### src/rtl/tl_tx_flow_control_credit_gate_pkg.sv
// Shared flow-control definitions: FC state encoding, per-scale field widths
// and the field-mask helper used by the TX credit gate.
package tl_fc_pkg;

   typedef enum logic {
      FC_INIT   = 1'b0,
      FC_ACTIVE = 1'b1
   } fc_state_t;

   localparam int HDR_FIELD_W_S0  = 8;
   localparam int HDR_FIELD_W_S2  = 10;
   localparam int HDR_FIELD_W_S3  = 12;
   localparam int DATA_FIELD_W_S0 = 12;
   localparam int DATA_FIELD_W_S2 = 14;
   localparam int DATA_FIELD_W_S3 = 16;
   localparam int FC_MASK_W       = 16;

   // Scale 2'b00 and 2'b01 share the unscaled field width.
   function automatic logic [FC_MASK_W-1:0] fc_field_mask(input logic [1:0] scale,
                                                          input logic       is_data);
      int w;
      case (scale)
         2'b10:   w = is_data ? DATA_FIELD_W_S2 : HDR_FIELD_W_S2;
         2'b11:   w = is_data ? DATA_FIELD_W_S3 : HDR_FIELD_W_S3;
         default: w = is_data ? DATA_FIELD_W_S0 : HDR_FIELD_W_S0;
      endcase
      return FC_MASK_W'((32'd1 << w) - 32'd1);
   endfunction

endpackage

### src/rtl/tl_tx_flow_control_credit_gate_if.sv
// DLL flow-control and TX-arbiter handshake bundle for one FC credit gate.
interface tl_tx_flow_control_credit_gate_if #(
   parameter int FC_HDR_CREDS_WIDTH   = 12,
   parameter int FC_DATA_CREDS_WIDTH  = 16,
   parameter int DLL_HDR_CREDS_WIDTH  = 12,
   parameter int DLL_DATA_CREDS_WIDTH = 16
);
   logic                            dll_valid;
   logic                            dll_init;
   logic                            dll_fc_error;
   logic [DLL_HDR_CREDS_WIDTH-1:0]  dll_hdr_creds;
   logic [DLL_DATA_CREDS_WIDTH-1:0] dll_data_creds;
   logic [1:0]                      dll_hdr_scale;
   logic [1:0]                      dll_data_scale;
   logic                            tlp_req;
   logic [FC_HDR_CREDS_WIDTH-1:0]   tlp_hdr_req;
   logic [FC_DATA_CREDS_WIDTH-1:0]  tlp_data_req;
   logic                            tlp_gnt;
   logic                            fc_init_done;
   logic [FC_HDR_CREDS_WIDTH-1:0]   hdr_creds_avail;
   logic [FC_DATA_CREDS_WIDTH-1:0]  data_creds_avail;

   modport master (
      output dll_valid, dll_init, dll_fc_error, dll_hdr_creds, dll_data_creds,
             dll_hdr_scale, dll_data_scale, tlp_req, tlp_hdr_req, tlp_data_req,
      input  tlp_gnt, fc_init_done, hdr_creds_avail, data_creds_avail
   );

   modport slave (
      input  dll_valid, dll_init, dll_fc_error, dll_hdr_creds, dll_data_creds,
             dll_hdr_scale, dll_data_scale, tlp_req, tlp_hdr_req, tlp_data_req,
      output tlp_gnt, fc_init_done, hdr_creds_avail, data_creds_avail
   );
endinterface

### src/rtl/tl_tx_flow_control_credit_gate_credit_check.sv
// Modular credit gating compare: a TLP fits when the wrapped remainder after
// taking it lies in the lower half of the credit field.
module tl_tx_fc_credit_check #(
   parameter int W = 12
) (
   input  logic [W-1:0] limit,
   input  logic [W-1:0] consumed,
   input  logic [W-1:0] request,
   input  logic [W-1:0] mask,
   input  logic         infinite,
   output logic         ok
);
   logic [W-1:0] diff;
   logic [W-1:0] half;

   assign diff = (limit - (consumed + request)) & mask;
   assign half = (mask >> 1) + W'(1);
   assign ok   = infinite | (diff <= half);
endmodule

### src/rtl/tl_tx_flow_control_credit_gate.sv
// TX flow-control credit gate for one FC type: tracks advertised limit and
// consumed credits and grants a pending TLP only when both classes fit.
module tl_tx_flow_control_credit_gate
   import tl_fc_pkg::*;
#(
   parameter int FC_HDR_CREDS_WIDTH   = 12,
   parameter int FC_DATA_CREDS_WIDTH  = 16,
   parameter int DLL_HDR_CREDS_WIDTH  = 12,
   parameter int DLL_DATA_CREDS_WIDTH = 16
) (
   input logic                             clk,
   input logic                             rst_n,
   input logic                             link_up,
   tl_tx_flow_control_credit_gate_if.slave fc
);
   localparam int HW = FC_HDR_CREDS_WIDTH;
   localparam int DW = FC_DATA_CREDS_WIDTH;

   fc_state_t state, state_nx;

   logic [HW-1:0] lim_h, lim_h_nx, cons_h, cons_h_nx, avail_h, avail_h_nx;
   logic [DW-1:0] lim_d, lim_d_nx, cons_d, cons_d_nx, avail_d, avail_d_nx;
   logic [1:0]    hscale, hscale_nx, dscale, dscale_nx;
   logic          inf_h, inf_h_nx, inf_d, inf_d_nx;
   logic          gnt, gnt_nx;

   logic [DLL_HDR_CREDS_WIDTH-1:0]  dll_hdr;
   logic [DLL_DATA_CREDS_WIDTH-1:0] dll_data;
   logic [HW-1:0] hdr_in, hmask, hmask_nx;
   logic [DW-1:0] data_in, dmask, dmask_nx;
   logic          init_ok, upd_ok, ok_h, ok_d, grant;

   assign dll_hdr  = fc.dll_hdr_creds;
   assign dll_data = fc.dll_data_creds;
   assign hdr_in   = HW'(dll_hdr);
   assign data_in  = DW'(dll_data);
   assign init_ok  = fc.dll_valid &  fc.dll_init & ~fc.dll_fc_error;
   assign upd_ok   = fc.dll_valid & ~fc.dll_init & ~fc.dll_fc_error;
   assign hmask    = HW'(fc_field_mask(hscale, 1'b0));
   assign dmask    = DW'(fc_field_mask(dscale, 1'b1));

   tl_tx_fc_credit_check #(.W(HW)) u_hdr_check (
      .limit    (lim_h),
      .consumed (cons_h),
      .request  (fc.tlp_hdr_req),
      .mask     (hmask),
      .infinite (inf_h),
      .ok       (ok_h)
   );

   tl_tx_fc_credit_check #(.W(DW)) u_data_check (
      .limit    (lim_d),
      .consumed (cons_d),
      .request  (fc.tlp_data_req),
      .mask     (dmask),
      .infinite (inf_d),
      .ok       (ok_d)
   );

   // No back-to-back grants: the cycle showing gnt never grants again.
   assign grant = (state == FC_ACTIVE) & link_up & fc.tlp_req & ok_h & ok_d & ~gnt;

   always_ff @(posedge clk) begin
      if (!rst_n) state <= FC_INIT;
      else        state <= state_nx;
   end

   always_comb begin
      state_nx = state;
      if (!link_up)                          state_nx = FC_INIT;
      else if (state == FC_INIT && init_ok)  state_nx = FC_ACTIVE;
   end

   always_comb begin
      lim_h_nx  = lim_h;
      lim_d_nx  = lim_d;
      cons_h_nx = cons_h;
      cons_d_nx = cons_d;
      hscale_nx = hscale;
      dscale_nx = dscale;
      inf_h_nx  = inf_h;
      inf_d_nx  = inf_d;
      gnt_nx    = 1'b0;
      if (!link_up) begin
         lim_h_nx  = '0;
         lim_d_nx  = '0;
         cons_h_nx = '0;
         cons_d_nx = '0;
         hscale_nx = '0;
         dscale_nx = '0;
         inf_h_nx  = 1'b0;
         inf_d_nx  = 1'b0;
      end else begin
         case (state)
            FC_INIT: begin
               if (init_ok) begin
                  hscale_nx = fc.dll_hdr_scale;
                  dscale_nx = fc.dll_data_scale;
                  lim_h_nx  = hdr_in  & HW'(fc_field_mask(fc.dll_hdr_scale, 1'b0));
                  lim_d_nx  = data_in & DW'(fc_field_mask(fc.dll_data_scale, 1'b1));
                  inf_h_nx  = (dll_hdr == '0);
                  inf_d_nx  = (dll_data == '0);
               end
            end
            default: begin
               // The grant decision below uses the pre-update limit.
               if (upd_ok) begin
                  if (!inf_h) lim_h_nx = hdr_in & hmask;
                  if (!inf_d) lim_d_nx = data_in & dmask;
               end
               if (grant) begin
                  gnt_nx = 1'b1;
                  if (!inf_h) cons_h_nx = (cons_h + fc.tlp_hdr_req) & hmask;
                  if (!inf_d) cons_d_nx = (cons_d + fc.tlp_data_req) & dmask;
               end
            end
         endcase
      end
      hmask_nx   = HW'(fc_field_mask(hscale_nx, 1'b0));
      dmask_nx   = DW'(fc_field_mask(dscale_nx, 1'b1));
      avail_h_nx = inf_h_nx ? '1 : ((lim_h_nx - cons_h_nx) & hmask_nx);
      avail_d_nx = inf_d_nx ? '1 : ((lim_d_nx - cons_d_nx) & dmask_nx);
   end

   always_ff @(posedge clk) begin
      if (!rst_n) begin
         lim_h   <= '0;
         lim_d   <= '0;
         cons_h  <= '0;
         cons_d  <= '0;
         hscale  <= '0;
         dscale  <= '0;
         inf_h   <= 1'b0;
         inf_d   <= 1'b0;
         gnt     <= 1'b0;
         avail_h <= '0;
         avail_d <= '0;
      end else begin
         lim_h   <= lim_h_nx;
         lim_d   <= lim_d_nx;
         cons_h  <= cons_h_nx;
         cons_d  <= cons_d_nx;
         hscale  <= hscale_nx;
         dscale  <= dscale_nx;
         inf_h   <= inf_h_nx;
         inf_d   <= inf_d_nx;
         gnt     <= gnt_nx;
         avail_h <= avail_h_nx;
         avail_d <= avail_d_nx;
      end
   end

   assign fc.tlp_gnt          = gnt;
   assign fc.fc_init_done     = (state == FC_ACTIVE);
   assign fc.hdr_creds_avail  = avail_h;
   assign fc.data_creds_avail = avail_d;

endmodule

### src/flat_wrapper.sv
// flat-port wrapper written by rule: the top's interface ports become plain ports
module tl_tx_flow_control_credit_gate_flat import tl_fc_pkg::*;
#(
   parameter int FC_HDR_CREDS_WIDTH   = 12,
   parameter int FC_DATA_CREDS_WIDTH  = 16,
   parameter int DLL_HDR_CREDS_WIDTH  = 12,
   parameter int DLL_DATA_CREDS_WIDTH = 16
)
  (clk, rst_n, link_up, fc_dll_valid, fc_dll_init, fc_dll_fc_error, fc_dll_hdr_creds, fc_dll_data_creds, fc_dll_hdr_scale, fc_dll_data_scale, fc_tlp_req, fc_tlp_hdr_req, fc_tlp_data_req, fc_tlp_gnt, fc_fc_init_done, fc_hdr_creds_avail, fc_data_creds_avail);
  tl_tx_flow_control_credit_gate_if #(.FC_HDR_CREDS_WIDTH(FC_HDR_CREDS_WIDTH), .FC_DATA_CREDS_WIDTH(FC_DATA_CREDS_WIDTH), .DLL_HDR_CREDS_WIDTH(DLL_HDR_CREDS_WIDTH), .DLL_DATA_CREDS_WIDTH(DLL_DATA_CREDS_WIDTH)) fc_i ();
  input logic clk;
  input logic rst_n;
  input logic link_up;
  input wire logic [$bits(fc_i.dll_valid)-1:0] fc_dll_valid;
  input wire logic [$bits(fc_i.dll_init)-1:0] fc_dll_init;
  input wire logic [$bits(fc_i.dll_fc_error)-1:0] fc_dll_fc_error;
  input wire logic [$bits(fc_i.dll_hdr_creds)-1:0] fc_dll_hdr_creds;
  input wire logic [$bits(fc_i.dll_data_creds)-1:0] fc_dll_data_creds;
  input wire logic [$bits(fc_i.dll_hdr_scale)-1:0] fc_dll_hdr_scale;
  input wire logic [$bits(fc_i.dll_data_scale)-1:0] fc_dll_data_scale;
  input wire logic [$bits(fc_i.tlp_req)-1:0] fc_tlp_req;
  input wire logic [$bits(fc_i.tlp_hdr_req)-1:0] fc_tlp_hdr_req;
  input wire logic [$bits(fc_i.tlp_data_req)-1:0] fc_tlp_data_req;
  output wire logic [$bits(fc_i.tlp_gnt)-1:0] fc_tlp_gnt;
  output wire logic [$bits(fc_i.fc_init_done)-1:0] fc_fc_init_done;
  output wire logic [$bits(fc_i.hdr_creds_avail)-1:0] fc_hdr_creds_avail;
  output wire logic [$bits(fc_i.data_creds_avail)-1:0] fc_data_creds_avail;
  assign fc_i.dll_valid = fc_dll_valid;
  assign fc_i.dll_init = fc_dll_init;
  assign fc_i.dll_fc_error = fc_dll_fc_error;
  assign fc_i.dll_hdr_creds = fc_dll_hdr_creds;
  assign fc_i.dll_data_creds = fc_dll_data_creds;
  assign fc_i.dll_hdr_scale = fc_dll_hdr_scale;
  assign fc_i.dll_data_scale = fc_dll_data_scale;
  assign fc_i.tlp_req = fc_tlp_req;
  assign fc_i.tlp_hdr_req = fc_tlp_hdr_req;
  assign fc_i.tlp_data_req = fc_tlp_data_req;
  assign fc_tlp_gnt = fc_i.tlp_gnt;
  assign fc_fc_init_done = fc_i.fc_init_done;
  assign fc_hdr_creds_avail = fc_i.hdr_creds_avail;
  assign fc_data_creds_avail = fc_i.data_creds_avail;
  tl_tx_flow_control_credit_gate #(.FC_HDR_CREDS_WIDTH(FC_HDR_CREDS_WIDTH), .FC_DATA_CREDS_WIDTH(FC_DATA_CREDS_WIDTH), .DLL_HDR_CREDS_WIDTH(DLL_HDR_CREDS_WIDTH), .DLL_DATA_CREDS_WIDTH(DLL_DATA_CREDS_WIDTH)) u_core (.clk(clk), .rst_n(rst_n), .link_up(link_up), .fc(fc_i));
endmodule
### config.mk
export PLATFORM = asap7
export DESIGN_NAME = tl_tx_flow_control_credit_gate_flat
export DESIGN_NICKNAME = d
export VERILOG_FILES = /design/src/rtl/tl_tx_flow_control_credit_gate_pkg.sv /design/src/rtl/tl_tx_flow_control_credit_gate_if.sv /design/src/rtl/tl_tx_flow_control_credit_gate_credit_check.sv /design/src/rtl/tl_tx_flow_control_credit_gate.sv /design/src/flat_wrapper.sv
export SDC_FILE = /design/constraint.sdc
export NUM_CORES = 1
export LEC_CHECK = 0
export ABC_CLOCK_PERIOD_IN_PS = 2590
export BUFFER_PORTS_ARGS = -buffer_cell BUFx3_ASAP7_75t_R
export CAP_MARGIN = 40
export CORE_ASPECT_RATIO = 1.2
export CORE_MARGIN = 1
export CORE_UTILIZATION = 40
export CORNER = WC
export DETAILED_ROUTE_END_ITERATION = 8
export PLACE_DENSITY = 0.64
export SETUP_SLACK_MARGIN = 15.0
export SYNTH_ARGS = -nofsm -noshare
export SYNTH_HDL_FRONTEND = slang
export SYNTH_HIERARCHICAL = 1
export SYNTH_MINIMUM_KEEP_SIZE = 0
export SYNTH_SLANG_ARGS = --single-unit
### constraint.sdc
# times in ps, capacitances in fF
create_clock -name clk -period 2590 [get_ports clk]
set_clock_uncertainty 10 [all_clocks]
set_input_delay 259 -clock clk [delete_from_list [all_inputs] [get_ports clk]]
set_output_delay 259 -clock clk [all_outputs]
set_load 2 [all_outputs]
==> impl_metrics.ini, run 1 <==
[outcome]
status = complete, no violations

[yosys]
yosysSeqAreaShare_pct = 14.86
yosysTopAreaCell = DFFHQNx1
yosys_register_bits = 92
netlist.area_leader.share_pct = 14.86
synth_warnings = 35
synthFlopType = DFFHQNx1
synthCells = 1543
yosysMostFrequentCell = INVx1
yosys-top-cells-count = INVx1 (210), AND2x2 (126), XNOR2x2 (93)
yosysUniqueCellTypes = 60
synthTopCellsByArea = DFFHQNx1 (15%), XNOR2x2 (8.3%), AND2x2 (6.1%)
async_flop_share_pct = 0
syn_area_per_cell_sq_um = 0.1170
synth_area_sq_um = 180.5

[route]
via_per_inst = 7.334
vias = 13553
wl_m2_mm = 1.409
drtPass1Iterations = 6
dr_wl_m3_mm = 2.337
wl_m4_um = 234
drc = 0
wirelength_mm = 4.143
wire_per_inst_um = 2.242
drtIter0Drc = 255
drtAntennaViolNets = 0

[clock_network]
cts_sinks = 92
post-cts-setup-buffers = 0
clock-root-buffer = BUFx8
cts_buffer_depth = 2
ctsResizeCount = 0
cts_hold_buf = 0
clk_pin_slew_worst_paths_ps = 31
htreeDepth = 3
insertion_delay_ps = 83
cts_tree = built
numCtsBuffers = 9

[die]
die_x_um = 21.39
start_util_pct = 40.68
pin_count = 97
dieArea_sq_um = 540.5
core_sq_um = 443.7
die_h_um = 25.27
rows = 85

[global_route]
grt_pass1_vias = 12673
grt_pass1_wl_mm = 6.310
grt_usage_pct = 9.139
grt_max_degree = 28
grt-ovfl-total = 0

[cells_and_area]
drive_gt1_share_pct = 39.57
final_cell_area_sq_um = 195.2
nets = 1773
stdcell_count = 1848
post-route-util_pct = 43.99
diodes = 0
syn2layout_area_growth_pct = 8.135

[pwr]
clockPowerShare_pct = 23.5
power_leakage_nw = 2469
intPower_uw = 67.25
p_per_area_nw_per_um2 = 552.2
switching_share_pct = 35.31
pwr-share-seq_pct = 32.2
comb_power_share_pct = 44.3
p_sw_uw = 38.05
irDropWorstVdd_mv = 0.2187

[sta]
finalMaxSlewViolations = 0
setup_tns_ps = 0
final.period_utilization_pct = 77.54
finalHoldViolations = 0
clock.fmax_mhz = 497.9
rsz0062_at_grt = false
slew_headroom_pct = 14.38
setup-violations-final = 0
tightest_slew_ps = 274.0
fin_crit_ps = 2008

[place]
gp_congestion = 0.5881
portBuffers = 96
dpl.cell_count = 1832
place_area_sq_um = 192.0
dp_hpwl_mm = 3.492

[setup_path]
cp_top_family = simple AND/OR/NAND/NOR gates
crit_type = primary input to flop
cp_slowest_cell = FAx1
path_max_fanout = 16
critical_path_required_ps = 2641
rr_worst_depth = 32
critPathBufInv = 4
critical_path.max_stage_delay_ps = 212
timing.critical_path.mode_cell = FAx1
r2r_slack_ps = 641
start_kind = primary input
crit_arrival_ps = 2059
timing.rr.start = u_core/cons_d[3]
r2r-end = u_core/fc.hdr_creds_avail[10]
end_kind = flop

[min_path]
min_delay_path_depth = 2
holdCritPathClass = flop to flop
min_to = u_core/lim_d[11]
min_from = u_core/lim_d[11]

[flow_run]
maxCapViolations = 0
## sequential cells by signal, indices dropped and copies added, names as in the netlist, 2 cells and up
register                    flops
u_core/cons_d                  16
u_core/cons_h                  12
u_core/dscale                   2
u_core/fc.data_creds_avail     16
u_core/fc.hdr_creds_avail      12
u_core/hscale                   2
u_core/lim_d                   16
u_core/lim_h                   12
## routing by layer
metal / vias up / global-route usage, % / share of wire [%]
M3: 548 / 21.79 / 56
M7: - / 0 / 0
M1: 5458 / - / -
M2: 7439 / 17.44 / 34
M5: 0 / 2.793 / 3.9
M4: 108 / 1.607 / 5.6
M6: 0 / 0 / 0
## cells in the final DEF, fill, tap and decap left out, drive strengths merged
cell type,n
AND2,128
AND3,57
AND4,43
AND5,9
AO21,82
AO211,13
AO22,14
AO221,13
AO222,3
AO31,9
AO32,16
AO33,2
AOI21,27
AOI211,16
AOI22,6
AOI221,2
BUF,115
CKINVDC,4
DFFHQN,92
FA,33
INV,224
MAJ,41
NAND2,86
NAND3,13
NOR2,73
NOR3,12
OA21,76
OA211,47
OA22,9
OA222,3
OA31,25
OAI21,33
OAI22,4
OR2,35
OR3,57
OR4,25
OR5,13
TIEHI,80
XNOR2,100
XOR2,38
## cell families after synthesis
group | Yosys count | share of synthesized area, %
AND/OR/NAND/NOR | 551 | 28.95
AO/OA/AOI/OAI | 400 | 28.23
buffers and inverters | 287 | 8.886
XOR/XNOR | 138 | 12.33
flip-flops | 92 | 14.86
adder cells (fa/ha/maj) | 74 | 6.713
other | 1 | 0.02423
## per-stage QoR
step	worst slack, ps	hold WS [ps]	power [mW]
3_3_place_gp	513.1	100.6	0.08318
3_5_place_dp	490.7	103.4	0.08344
2_1_floorplan	712.4	94.58	0.07657
6_report	581.6	105.8	0.1078
4_1_cts	579.7	104.3	0.1079
5_1_grt	521.4	109.6	0.1113
## final cells by class
type | count | area [sq um]
tap | 170 | 4.957
sequential | 92 | 26.83
fill | 2306 | 248.5
clock buffer | 9 | 1.575
timing repair buffer | 106 | 9.127
inverter | 221 | 10.00
multi-input combinational | 1163 | 137.6
clock inverter | 7 | 1.604
tie | 80 | 3.499
## how the worst max path moves through the flow
stage                                   from                            end  cells after the start
after global routing      fc_tlp_data_req[3]  u_core/fc.hdr_creds_avail[10]                     32
after floorplan           fc_tlp_data_req[7]  u_core/fc.hdr_creds_avail[10]                     32
after detailed placement  fc_tlp_data_req[3]  u_core/fc.hdr_creds_avail[10]                     32
after global placement    fc_tlp_data_req[3]  u_core/fc.hdr_creds_avail[10]                     32
final                     fc_tlp_data_req[3]  u_core/fc.hdr_creds_avail[10]                     32
after CTS                 fc_tlp_data_req[3]  u_core/fc.hdr_creds_avail[10]                     32
## power groups by stage
stage | sequential, mW | clock, mW | combinational [mW]
global placement | 0.0360 | 0 | 0.0472
CTS | 0.0347 | 0.0256 | 0.0476
detailed placement | 0.0360 | 0 | 0.0475
floorplan | 0.0359 | 0 | 0.0407
finish | 0.0347 | 0.0253 | 0.0477
global route | 0.0347 | 0.0268 | 0.0498
## worst register-to-register path: cells and delay by family (launching register included)
kind,cells,stage delay (ps)
AOI/OAI and AO/OA,10,500
adders and majority gates,6,442
DFF,1,104
buffers and inverters,4,140
xor gates and xnor gates,2,79
and+or+nand+nor,10,655
(Power assumes the default switching activity.)
==> run 2: changes to the inputs <==
ABC_CLOCK_PERIOD_IN_PS = 1923   (was 2590)
clock period = 1923 ps   (was 2590 ps; I/O delays follow)
==> run 2 against run 1 <==
- core utilization up 0.17 points
- die area is the same
- clock power increased by 51%
- final area grew 0.39%
- critical path depth unchanged
- via count rose by 1.1%
- sequential share of layout area is 0.053 points lower
- worst setup slack got worse by 490 ps
- first-iteration DRC count increased by 20%
- global-route usage up 0.16 points
- non-clock buffer count is 8 higher
- hold slack gained 2.5 ps
- critical path type is now flop to flop
- critical endpoint unchanged
==> impl_metrics.ini, run 2 (synthesis gave the netlist of run 1 again) <==
[clock_network]
cts_sinks = 92
ctsResizeCount = 0
clk_pin_slew_worst_paths_ps = 31
htreeDepth = 3
cts_tree = built
clock-root-buffer = BUFx8
cts_hold_buf = 0
numCtsBuffers = 9
insertion_delay_ps = 84
cts_buffer_depth = 2
post-cts-setup-buffers = 0

[route]
drtAntennaViolNets = 0
vias = 13696
drc = 0
drtPass1Iterations = 5
drtIter0Drc = 305
via_per_inst = 7.379
wire_per_inst_um = 2.247
wirelength_mm = 4.170

[cells_and_area]
final_common_cell = INVx1
final_cell_mix = INVx1 (210), AND2x2 (126), BUFx3 (96)
post-route-util_pct = 44.16
final_cell_area_sq_um = 195.9
diodes = 0
nets = 1781
syn2layout_area_growth_pct = 8.555
drive_gt1_share_pct = 39.86

[die]
start_util_pct = 40.68
dieArea_sq_um = 540.5
die_h_um = 25.27
core_sq_um = 443.7
die_x_um = 21.39
pin_count = 97
rows = 85

[setup_path]
critPathBufInv = 6
crit_arrival_ps = 1881
cp_top_family = compound AO/OA/AOI/OAI gates
r2r-end = u_core/fc.hdr_creds_avail[10]
rr_worst_depth = 32
critical_path_required_ps = 1976
crit_type = flop to flop
critical_path.max_stage_delay_ps = 183
r2r_slack_ps = 95
start_kind = flop
timing.rr.start = u_core/cons_d[7]
end_kind = flop
path_max_fanout = 14
cp_slowest_cell = FAx1

[sta]
final.period_utilization_pct = 95.08
rsz0062_at_grt = false
setup_tns_ps = 0
setup-violations-final = 0
finalMaxSlewViolations = 0
clock.fmax_mhz = 546.9
tightest_slew_ps = 266.6
fin_crit_ps = 1828
slew_headroom_pct = 16.69
finalHoldViolations = 0

[global_route]
grt_usage_pct = 9.299
grt_pass1_vias = 12896
grt_max_degree = 44
grt_pass1_wl_mm = 6.428
grt-ovfl-total = 0

[min_path]
min_from = u_core/lim_d[11]
holdCritPathClass = flop to flop
min_to = u_core/lim_d[11]
min_delay_path_depth = 2

[outcome]
status = complete, no violations

[pwr]
power_leakage_nw = 2489
p_per_area_nw_per_um2 = 760.3
irDropWorstVdd_mv = 0.3502

[place]
dp_hpwl_mm = 3.516
portBuffers = 96
gp_congestion = 0.5883
place_area_sq_um = 192.6

[flow_run]
maxCapViolations = 0
run 2: cell count changes in the layout (fill, tap and decap cells not counted), sizes merged:
cell	before	now
BUF	115	124
CKINVDC	4	3
run 2: where the power goes:
group,switching (mW),internal [mW],total [mW]
clock,0.0196,0.0187,0.0383
sequential,0.000479,0.0460,0.0467
combinational,0.0317,0.0300,0.0639
total,0.0518,0.0947,0.149
run 2: layout make-up:
class | count | area, sq um
Tie cell | 80 | 3.499
Sequential cell | 92 | 26.83
Multi-Input combinational cell | 1163 | 137.6
Clock inverter | 6 | 1.341
Clock buffer | 10 | 2.012
Tap cell | 170 | 4.957
Timing Repair Buffer | 114 | 9.710
Fill cell | 2298 | 247.7
Inverter | 221 | 10.00
run 2: tightest hold or removal path: stages, from the launching register on:
cell and delay (ps):
DFFHQNx1 85, AO21x1 39, NOR2x1 16
run 2: routing by layer:
layer / GRT usage, % / wire, um
M3: 22.46 / 2369
M2: 17.70 / 1425
M6: 0 / 0
M5: 2.705 / 156
M4: 1.441 / 219
M7: 0 / 0
run 2: worst max-delay path by stage:
stage	start	endpoint	slack (ps)	depth (start not counted)
after floorplan	fc_tlp_data_req[7]	u_core/fc.hdr_creds_avail[10]	112	32
after global placement	fc_tlp_data_req[6]	u_core/fc.hdr_creds_avail[10]	29	32
after detailed placement	fc_tlp_data_req[6]	u_core/fc.hdr_creds_avail[10]	21	31
after CTS	u_core/cons_d[7]	u_core/fc.hdr_creds_avail[10]	101	32
after global routing	u_core/cons_d[7]	u_core/fc.hdr_creds_avail[10]	25	32
final	u_core/cons_d[7]	u_core/fc.hdr_creds_avail[10]	95	32
run 2: metrics by stage:
stage	setup WS, ps	power [mW]	hold WS [ps]	std cells
floorplan	112.1	0.1023	94.58	1622
global placement	29.06	0.1116	106.3	1840
detailed placement	20.74	0.1120	107.0	1840
CTS	100.8	0.1491	107.8	1856
global route	24.91	0.1537	110.9	1856
finish	94.52	0.1490	108.3	1856
